File: src/rtl/apb_master_arbiter.sv
// Two-requester APB master with round-robin arbitration, one-hot peripheral
// select, Pready wait states and an ACCESS-phase wait-state timeout.
module apb_master_arbiter #(
    parameter int unsigned ADDR_W  = 32,
    parameter int unsigned DATA_W  = 32,
    parameter int unsigned SEL_LSB = 12,
    parameter int unsigned TIMEOUT = 16
) (
    input  logic              Hclk,
    input  logic              Hresetn,
    input  logic              req0,
    input  logic              write0,
    input  logic [ADDR_W-1:0] addr0,
    input  logic [DATA_W-1:0] wdata0,
    output logic              ack0,
    output logic [DATA_W-1:0] rdata0,
    output logic              err0,
    input  logic              req1,
    input  logic              write1,
    input  logic [ADDR_W-1:0] addr1,
    input  logic [DATA_W-1:0] wdata1,
    output logic              ack1,
    output logic [DATA_W-1:0] rdata1,
    output logic              err1,
    output logic [3:0]        Pselx,
    output logic [ADDR_W-1:0] Paddr,
    output logic              Pwrite,
    output logic              Penable,
    output logic [DATA_W-1:0] Pwdata,
    input  logic [DATA_W-1:0] Prdata,
    input  logic              Pready,
    input  logic              Pslverr
);
    localparam int unsigned CNT_W = $clog2(TIMEOUT) + 1;

    typedef enum logic [1:0] {IDLE = 2'd0, SETUP = 2'd1, ACCESS = 2'd2} state_t;

    state_t            state, next_state;
    logic              last_grant, next_grant, pick;
    logic [CNT_W-1:0]  count, next_count;
    logic [3:0]        next_sel;
    logic              next_enable, next_write;
    logic [ADDR_W-1:0] new_addr, next_addr;
    logic [DATA_W-1:0] next_wdata;
    logic              tmo, done;

    // last_grant doubles as the current grant while a transfer is in flight.
    assign pick     = (req0 && req1) ? ~last_grant : req1;
    assign new_addr = pick ? addr1 : addr0;
    assign tmo      = (state == ACCESS) && (count == CNT_W'(TIMEOUT - 1)) && !Pready;
    assign done     = (state == ACCESS) && (Pready || tmo);

    assign ack0   = done && !last_grant;
    assign ack1   = done && last_grant;
    assign rdata0 = (ack0 && Pready) ? Prdata : '0;
    assign rdata1 = (ack1 && Pready) ? Prdata : '0;
    assign err0   = ack0 && (Pready ? Pslverr : 1'b1);
    assign err1   = ack1 && (Pready ? Pslverr : 1'b1);

    always_ff @(posedge Hclk or negedge Hresetn) begin
        if (!Hresetn) begin
            state <= IDLE;
        end else begin
            state <= next_state;
        end
    end

    always_ff @(posedge Hclk or negedge Hresetn) begin
        if (!Hresetn) begin
            last_grant <= 1'b1;
            count      <= '0;
            Pselx      <= '0;
            Penable    <= 1'b0;
            Pwrite     <= 1'b0;
            Paddr      <= '0;
            Pwdata     <= '0;
        end else begin
            last_grant <= next_grant;
            count      <= next_count;
            Pselx      <= next_sel;
            Penable    <= next_enable;
            Pwrite     <= next_write;
            Paddr      <= next_addr;
            Pwdata     <= next_wdata;
        end
    end

    always_comb begin
        next_state  = state;
        next_grant  = last_grant;
        next_count  = count;
        next_sel    = Pselx;
        next_enable = Penable;
        next_write  = Pwrite;
        next_addr   = Paddr;
        next_wdata  = Pwdata;
        case (state)
            IDLE: begin
                if (req0 || req1) begin
                    next_grant = pick;
                    next_addr  = new_addr;
                    next_write = pick ? write1 : write0;
                    next_wdata = pick ? wdata1 : wdata0;
                    next_sel   = 4'b0001 << new_addr[SEL_LSB +: 2];
                    next_state = SETUP;
                end
            end
            SETUP: begin
                next_enable = 1'b1;
                next_count  = '0;
                next_state  = ACCESS;
            end
            ACCESS: begin
                if (done) begin
                    next_sel    = '0;
                    next_enable = 1'b0;
                    next_state  = IDLE;
                end else begin
                    next_count = count + CNT_W'(1);
                end
            end
            default: next_state = IDLE;
        endcase
    end
endmodule

File: config.mk
export PLATFORM = asap7
export DESIGN_NAME = apb_master_arbiter
export DESIGN_NICKNAME = d
export VERILOG_FILES = /design/src/rtl/apb_master_arbiter.sv
export SDC_FILE = /design/constraint.sdc
export NUM_CORES = 1
export LEC_CHECK = 0
export BUFFER_PORTS_ARGS = -buffer_cell BUFx2_ASAP7_75t_R
export CAP_MARGIN = 15
export CELL_PAD_IN_SITES_DETAIL_PLACEMENT = 0
export CELL_PAD_IN_SITES_GLOBAL_PLACEMENT = 1
export CORE_MARGIN = 1
export CORE_UTILIZATION = 37
export CORNER = TC
export CTS_CLUSTER_SIZE = 16
export DETAILED_ROUTE_END_ITERATION = 7
export GPL_ROUTABILITY_DRIVEN = 0
export PLACE_DENSITY = 0.88
export SLEW_MARGIN = 5
export SYNTH_ARGS = -nofsm -noshare
export SYNTH_HDL_FRONTEND = slang
export SYNTH_SLANG_ARGS = --single-unit
File: constraint.sdc
# times in ps, capacitances in fF
create_clock -name Hclk -period 480 [get_ports Hclk]
set_clock_uncertainty 10 [all_clocks]
set_input_delay 0 -clock Hclk [delete_from_list [all_inputs] [get_ports Hclk]]
set_output_delay 0 -clock Hclk [all_outputs]
set_load 3 [all_outputs]
==> results.md, run 1 <==
* Maximum clock rate at 2.43 GHz
* Flop pwr share at 0.282
* Clock-pin slew of the registers on the worst-case setup and hold paths at 25 ps
* Vias in the first global route at 7355
* Worst hold margin at 4.41 ps
* I/O Buffers at 305
* Leak at 0.0963 µW
* Pwr Density at 11200 mW/mm²
* Post-route ant nets at 0
* Slew @ Worst Pin at 227 ps
* Dpl hpwl at 1680 µm
* Post-Place Cells at 1028
* Critical path type: flop to output pin
* Share of the yosys chip area belonging to registers at 0.401
* Synth unique cells at 28
* Max_cap viols at 0
* Worst Setup Start Kind: flop
* Wire length per cell at 1.91 µm
* # setup viols final at 0
* Congestion Overflow GR at 0
* IO Count at 306
* CTS tree: built
* CTS HTree Levels at 3
* Drt total wl at 2400 µm
* Hold buffers post-CTS at 209
* Net count, final at 1317
* Pre-antenna DRT Iters at 4
* Slew Viols, Final at 0
* All-Layer GR Usage at 0.110
* Worst setup EP type: output pin
* Site Rows at 51
* CTS buffer count at 9
* Die width at 16.1 µm
* Netlist Area Pre-Place at 73.7 µm²
* Residual DRC at 0
* Root Driver: BUFx4
* Comb power frac at 0.617
* Clock network power share at 0.101
* Worst EP arrival at 402 ps
* Core box area at 193 µm²
* Commonest non-fill, non-tap cell in the layout: BUFx2
* Synthesized netlist cell count at 588
* Fraction of layout cells with a size suffix above 1 at 0.709
* First-pass GRT wire length at 3710 µm
* Final Util at 0.602
* Total power at 1300 µW
* Switching power at 498 µW
* CP max FO at 32
* Total number of vias at 7753
* Yosys reg bits at 78
* Hold WC Path Type: input pin to async pin
* Final hold vios at 0
* Most frequent cells in the layout: BUFx2 (517), INVx1 (80), DFFASRHQNx1 (78), TIEHIx1 (78)
* R2R setup slack at 132 ps
* Area growth from synthesis to layout at 58.0%
* RSZ-0062 raised after global routing: no
* Synth Warn # at 1
* CTS sink cnt at 78
* Max_slew headroom at 0.292
* Avg Inst Size Synth at 0.125 µm²
* Die area at 260 µm²
* N_diodes at 0
* CTS resizes at 0
* Post-layout min period at 412 ps
* Detail-routed via count per cell at 6.18
* Post-CTS setup buffers at 0
* Req. time, crit path at 470 ps
* Worst-case clock buffer depth at 2
* Cell Int Power at 805 µW
* Finished Layout Cells at 1255
* Die Y at 16.1 µm
* Starting Density at 0.381
* Setup TNS at 0 ps
* Max IR drop VDD at 3570 µV
* Status: completed
* Pin count of the biggest net entering global routing at 69
* 1st-iter DRT viols at 190
* Sw Ratio at 0.382
* Fin crit share at 0.859
* Clock Latency Late Sink at 63 ps
-- Yosys cell counts --
library cell,n,share of area
INVx1,81,0.048
DFFASRHQNx1,78,0.40
AND2x2,68,0.081
AO21x1,68,0.081
OA21x2,68,0.094
OA211x2,67,0.11
OR2x2,67,0.080
BUFx2,48,0.048
AND3x1,6,0.0071
OAI21x1,5,0.0079
OR3x1,5,0.0059
NAND2x1,4,0.0048
NOR2x1,3,0.0036
AO21x2,2,0.0028
AO32x1,2,0.0032
AO33x2,2,0.0040
AOI21x1,2,0.0032
OR4x1,2,0.0028
AND2x4,1,0.0020
AND4x1,1,0.0014
AO221x1,1,0.0020
AOI221x1,1,0.0028
BUFx3,1,0.0012
BUFx4f,1,0.0016
BUFx6f,1,0.0020
INVx3,1,0.00099
OAI22x1,1,0.0020
TIEHIx1,1,0.00059
-- power groups by stage --
stage          registers, µW  clock network [µW]  logic [µW]
4_1_cts                  368                 134         803
3_3_place_gp             372                   0         746
6_report                 367                 131         804
5_1_grt                  372                 140         838
2_1_floorplan            367                   0         579
3_5_place_dp             374                   0         750
-- per-stage QoR --
step / setup slack, ps / instance area, µm²
after detailed placement: 140 / 99.1
after global routing: 45.2 / 116
after floorplan: 215 / 77.0
final: 67.7 / 116
after global placement: 141 / 99.1
after CTS: 64.0 / 116
-- critical path: stages, from the launching register on --
cell and delay, ps:
DFFASRHQNx1 88, INVx1 39, AND2x2 33, AND3x1 104, AND2x2 45, BUFx2 24
-- per-layer routing --
layer / wire length, µm / track usage / vias up
M7: 0 / 0 / -
M4: 283 / 0.0345 / 219
M2: 841 / 0.247 / 3900
M1: - / - / 2994
M3: 1060 / 0.209 / 640
M6: 0 / 0 / 0
M5: 208 / 0.0542 / 0
-- cell families after synthesis --
group                  share of synthesized area
AO/OA/AOI/OAI                              0.309
buffers and inverters                      0.101
flip-flops                                 0.401
AND/OR/NAND/NOR                            0.188
other                                   0.000594
-- registers in the layout, summed over array words and instances (netlist names) --
name and flops:
Paddr 32, count 5, Penable 1, Pwdata 32, Pwrite 1, last_grant 1, state 2, Pselx 4
-- worst paths after layout --
check,from,end,depth (start not counted)
min,Hresetn,Paddr[9],5
min in group Hclk,Pready,count[1],4
max reg2reg,state[1],Pselx[0],7
max,state[1],rdata0[11],5
max in group asynchronous,Hresetn,last_grant,5
min reg2reg,Penable,Penable,1
-- layout make-up --
class	instances	area [µm²]
clock buffers	13	1.68
clock inverters	2	0.146
fillers	1057	77.0
inverters	82	3.63
multi-input cells	376	36.6
flip-flops and latches	78	29.6
well taps	102	2.97
tie cells	78	3.41
repair buffers	524	38.4
Power figures use the tool's default switching activity.
==> run 2, diff against run 1 <==
- CORE_UTILIZATION: 37 -> 38
- CTS_BUF_LIST: unset -> BUFx8_ASAP7_75t_R
- PLACE_DENSITY: 0.88 -> 0.9
==> results.md, run 2 (synthesis gave the netlist of run 1 again) <==
* Slowest cell on crit path: AND3x1
* CTS resizes at 0 (unchanged)
* CTS buffer count at 9 (unchanged)
* Largest registers: Paddr (32), Pwdata (32), count (5)
* Cell count of the worst reg-to-reg path at 7 (unchanged)
* First-pass GRT wire length at 3420 µm (-7.8%)
* Max_cap viols at 0 (unchanged)
* Maximum clock rate at 2.46 GHz (+1.5%)
* Worst-case clock buffer depth at 2 (unchanged)
* Post-CTS setup buffers at 0 (unchanged)
* Post-layout min period at 406 ps (-6.14 ps)
* Pwr Density at 11600 mW/mm² (+3.4%)
* Clock-pin slew of the registers on the worst-case setup and hold paths at 17 ps (-8 ps)
* Fraction of layout cells with a size suffix above 1 at 0.691 (-0.0180)
* Congestion Overflow GR at 0 (unchanged)
* Bufs and invs on worst path at 2 (unchanged)
* Root Driver: BUFx8
* Commonest non-fill, non-tap cell in the layout: BUFx2
* CTS HTree Levels at 3 (unchanged)
* 1st-iter DRT viols at 114 (-40%)
* Drt total wl at 2300 µm (-3.9%)
* Max_slew headroom at 0.138 (-0.153)
* Finished Layout Cells at 1188 (-5.3%)
* M2 GRT Util at 0.233 (-0.0138)
* Post-Place Cells at 1027 (-0.097%)
* Detail-routed via count per cell at 6.27 (+1.5%)
* CP most frequent cell: AND2x2
* RSZ-0062 raised after global routing: no
* Reg-to-Reg Start: state[1]
* Reg-to-reg endpoint: Pselx[1]
* Slew Viols, Final at 0 (unchanged)
* Delay-heaviest family, CP: simple AND/OR/NAND/NOR gates
* Min-delay src: wdata1[21]
* M3 Use GR at 0.197 (-0.0117)
* Worst EP arrival at 396 ps (-6 ps)
* Total number of vias at 7451 (-3.9%)
* Starting Density at 0.385 (+0.00445)
* Dpl cell area at 99.0 µm² (about the same)
* # setup viols final at 0 (unchanged)
* Status: completed
* Design area at 112 µm² (-3.8%)
* CP cell instances: INVx1, AND2x2, AND3x1, AND2x2, BUFx2
* IO Count at 306 (unchanged)
* Site Rows at 51 (unchanged)
* Wire length per cell at 1.94 µm (+1.5%)
* Worst setup EP type: output pin
* Hold buffers post-CTS at 145 (-31%)
* Post-route ant nets at 0 (unchanged)
* Critical path type: flop to output pin
* Max IR drop VDD at 3120 µV (-12%)
* Worst hold path cell count at 4
* Req. time, crit path at 470 ps (about the same)
* I/O Buffers at 305 (unchanged)
* Dpl hpwl at 1620 µm (-3.9%)
* CP max FO at 32 (unchanged)
* CTS sink cnt at 78 (unchanged)
* Worst hold margin at 3.87 ps (-0.533 ps)
* WHS Endpoint: Pwdata[21]
* Area growth from synthesis to layout at 51.9%
* Pin count of the biggest net entering global routing at 69 (unchanged)
* Busiest grt layer: M2
* Final hold vios at 0 (unchanged)
* N_diodes at 0 (unchanged)
* Hold WC Path Type: input pin to flop
* Pre-antenna DRT Iters at 4 (unchanged)
* Leak at 0.0922 µW (-4.2%)
* CP Depth at 5 (unchanged)
* Clock Latency Late Sink at 54 ps (-9 ps)
* Net count, final at 1249 (-5.2%)
* Residual DRC at 0 (unchanged)
* R2R setup slack at 125 ps (-7 ps)
* Die width at 15.9 µm (-1.2%)
* Die area at 254 µm² (-2.3%)
* Most frequent cells in the layout: BUFx2 (450), INVx1 (80), DFFASRHQNx1 (78), TIEHIx1 (78)
* Die Y at 15.9 µm (-1.2%)
* CTS tree: built
* All-Layer GR Usage at 0.106 (-0.00419)
* Worst Setup Start Kind: flop
* Setup TNS at 0 ps (unchanged)
* GR M4 Demand/Resource at 0.0459 (+0.0114)
* Fin crit share at 0.846 (-0.0128)
* Largest stage delay, worst path at 109 ps (+5 ps)
* Vias in the first global route at 6913 (-6.0%)
* Slew @ Worst Pin at 276 ps (+49.0 ps)
* Core box area at 191 µm² (-1.2%)
[run 2: cell count changes in the layout (fill, tap and decap cells not counted)]
cell,delta
BUFx3,-1
INVx2,+1
INVx4,+1
BUFx2,-67
BUFx8,+9
BUFx10,-2
BUFx4,-9
INVx5,+1
[run 2: power breakdown]
part | internal (µW) | total [µW] | switching, µW
Sequential | 334 | 369 | 35.1
Clock | 82.0 | 154 | 71.6
Combinational | 383 | 773 | 390
Total | 798 | 1300 | 497
[run 2: metal layers]
layer | routed length (µm) | up-vias | part of all wire
M7 | 0 | - | 0
M6 | 0 | 0 | 0
M5 | 218 | 2 | 0.095
M4 | 320 | 214 | 0.14
M3 | 977 | 604 | 0.42
M2 | 788 | 3772 | 0.34
M1 | - | 2859 | -
[run 2: area by class of cell]
type	instances	area, µm²
clock inverter	5	0.394
tap	102	2.97
timing repair buffer	456	33.4
fill	1019	79.2
inverter	82	3.63
clock buffer	11	1.92
tie	78	3.41
sequential	78	29.6
multi-input combinational	376	36.6
[run 2: worst max-delay path by stage]
| stage | endpoint | slack [ps] | start |
|---|---|---|---|
| floorplan | Paddr[10] | 215 | last_grant |
| global placement | rdata0[11] | 137 | last_grant |
| global route | rdata1[9] | 56 | state[1] |
| finish | rdata1[9] | 74 | state[1] |
| detailed placement | rdata0[28] | 135 | last_grant |
| CTS | rdata0[28] | 74 | last_grant |
[run 2: metrics by stage]
step	utilization	setup slack [ps]	total power, µW
after floorplan	-	215	946
final	0.585	73.8	1300
after global routing	0.585	55.8	1340
after CTS	0.585	73.6	1300
after global placement	0.518	137	1120
after detailed placement	0.518	135	1120
[run 2: worst reg2reg max path: stages, from the launching register on]
cell	delay, ps
DFFASRHQNx1	86
AND2x4	36
OAI21x1	11
INVx3	46
OA211x2	76
AO33x2	41
BUFx2	19
AO21x2	24
==> run 3, diff against run 2 <==
- CORE_UTILIZATION: 38 -> 35
- PLACE_DENSITY: 0.9 -> 0.84
- clock period: 480 -> 390 ps (I/O delays scaled with it)
==> results.md, run 3 (synthesis gave the netlist of run 1 again) <==
* Post-CTS setup buffers at 0 (unchanged)
* All-Layer GR Usage at 0.0972 (-0.00896)
* CTS HTree Levels at 3 (unchanged)
* Max_slew headroom at 0.361 (+0.223)
* Cell count of the worst reg-to-reg path at 8 (+1)
* Net count, final at 1254 (+0.40%)
* Finished Layout Cells at 1197 (+0.76%)
* Worst setup margin at 32.8 ps (-41.0 ps)
* Worst EP arrival at 347 ps (-49 ps)
* Clock-pin slew of the registers on the worst-case setup and hold paths at 17 ps (about the same)
* WHS Endpoint: Pselx[1]
* R2R setup slack at 53 ps (-71 ps)
* Max_cap viols at 0 (unchanged)
* Setup TNS at 0 ps (unchanged)
* Min-delay src: addr1[12]
* Critical path type: flop to output pin
* Drt total wl at 2230 µm (-3.2%)
* Pre-antenna DRT Iters at 4 (unchanged)
* Max IR drop VDD at 4580 µV (+47%)
* CTS sink cnt at 78 (unchanged)
* Filler cell count at 1124 (+10%)
* Worst Setup Start Kind: flop
* Hold WC Path Type: input pin to flop
* Slew @ Worst Pin at 204 ps (-71.3 ps)
* Residual DRC at 0 (unchanged)
* Pre-CTS setup slack at 67.5 ps (-67.6 ps)
* CTS buffer count at 9 (unchanged)
* Area growth from synthesis to layout at 52.6%
* Req. time, crit path at 380 ps (-90 ps)
* Post-route ant nets at 0 (unchanged)
* Maximum clock rate at 2.80 GHz
* CP max FO at 32 (unchanged)
* Post-layout min period at 357 ps
* Status: completed
* Largest stage delay, worst path at 85 ps (-24 ps)
* Commonest non-fill, non-tap cell in the layout: BUFx2
* Fin crit share at 0.916
* Root Driver: BUFx8
* Detail-routed via count per cell at 6.17 (-1.6%)
* Leak at 0.0929 µW (+0.72%)
* Largest registers: Paddr (32), Pwdata (32), count (5)
* I/O Buffers at 305 (unchanged)
* Reg-to-reg endpoint: Pselx[3]
* Final hold vios at 0 (unchanged)
* Total number of vias at 7384 (-0.90%)
* First-pass GRT wire length at 3420 µm (about the same)
* IO Count at 306 (unchanged)
* CP cell instances: INVx1, AND2x2, AND3x1, BUFx3, AND2x2, BUFx2
* Register area at 29.6 µm² (unchanged)
* RSZ-0062 raised after global routing: no
* Worst setup EP type: output pin
* Post-Place Cells at 1035 (+0.78%)
* 1st-iter DRT viols at 210 (+84%)
* N_diodes at 0 (unchanged)
* Vias in the first global route at 7196 (+4.1%)
* CP most frequent cell: AND2x2
* Die area at 272 µm² (+7.5%)
* Pwr Density at 14100 mW/mm² (+22%)
* Site Rows at 53 (+3.9%)
* Starting Density at 0.356 (-0.0298)
* Multi-input logic area at 36.6 µm² (unchanged)
* Clock Latency Late Sink at 54 ps (about the same)
* Worst-case clock buffer depth at 2 (unchanged)
* Congestion Overflow GR at 0 (unchanged)
* Worst hold path cell count at 4 (unchanged)
* Reg-to-Reg Start: state[1]
* Fraction of layout cells with a size suffix above 1 at 0.692 (+0.00142)
* Wire length per cell at 1.86 µm (-3.9%)
* Die width at 16.5 µm (+3.7%)
* Core box area at 207 µm² (+8.4%)
* Dpl hpwl at 1580 µm (-2.5%)
* # setup viols final at 0 (unchanged)
* Most frequent cells in the layout: BUFx2 (451), INVx1 (80), DFFASRHQNx1 (78), TIEHIx1 (78)
* Die Y at 16.5 µm (+3.7%)
* Slew Viols, Final at 0 (unchanged)
* Slowest cell on crit path: DFFASRHQNx1
* CTS tree: built
* Pin count of the biggest net entering global routing at 69 (unchanged)
==> run 3: layout make-up <==
class / count / share of cell area
well taps: 106 / 0.0275
clock buffers: 9 / 0.0140
clock inverters: 7 / 0.00532
flip-flops and latches: 78 / 0.263
repair buffers: 461 / 0.302
multi-input cells: 376 / 0.326
inverters: 82 / 0.0323
tie cells: 78 / 0.0304
==> run 3: how the worst max path moves through the flow <==
stage                     slack [ps]  startpoint  cells after the start         end
after floorplan                  125  last_grant                      6   Paddr[10]
after global placement            68    state[1]                      5   Paddr[12]
after detailed placement          67    state[1]                      5   Paddr[12]
after CTS                         32  last_grant                      5  rdata0[23]
after global routing              19    state[1]                      6  rdata0[15]
final                             33    state[1]                      6  rdata1[18]
==> run 3: worst max-delay path, delay by kind of cell (launching register included) <==
family	cells	cell delay (ps)
DFF	1	85
buffers and inverters	3	103
and+or+nand+nor	3	93
==> run 3: metal layers <==
layer	GRT usage	routed length, µm	up-vias
M6	0	0	0
M7	0	0	-
M2	0.215	797	3794
M5	0.0410	165	0
M1	-	-	2869
M3	0.180	948	558
M4	0.0441	320	163
==> run 3: timing repair <==
item                      CTS  global route
gates resized for setup     0             0
hold endpoints to repair  102             0
hold buffers              146             0
==> run 3: power breakdown <==
| group | internal (µW) | leakage [µW] | total [µW] | switching, µW |
|---|---|---|---|---|
| clock | 87.1 | 0.00284 | 181 | 93.8 |
| combinational | 474 | 0.0759 | 948 | 475 |
| sequential | 410 | 0.0141 | 453 | 42.6 |
| total | 971 | 0.0929 | 1580 | 611 |
==> run 3: per-stage QoR <==
step                hold WS [ps]  area [µm²]   util  total power, µW
floorplan                  -36.7        77.0      -             1160
global placement            18.0        99.6  0.481             1380
detailed placement          16.5        99.6  0.481             1380
CTS                        0.519         112  0.543             1590
global route               0.910         112  0.543             1640
finish                      2.05         112  0.543             1580
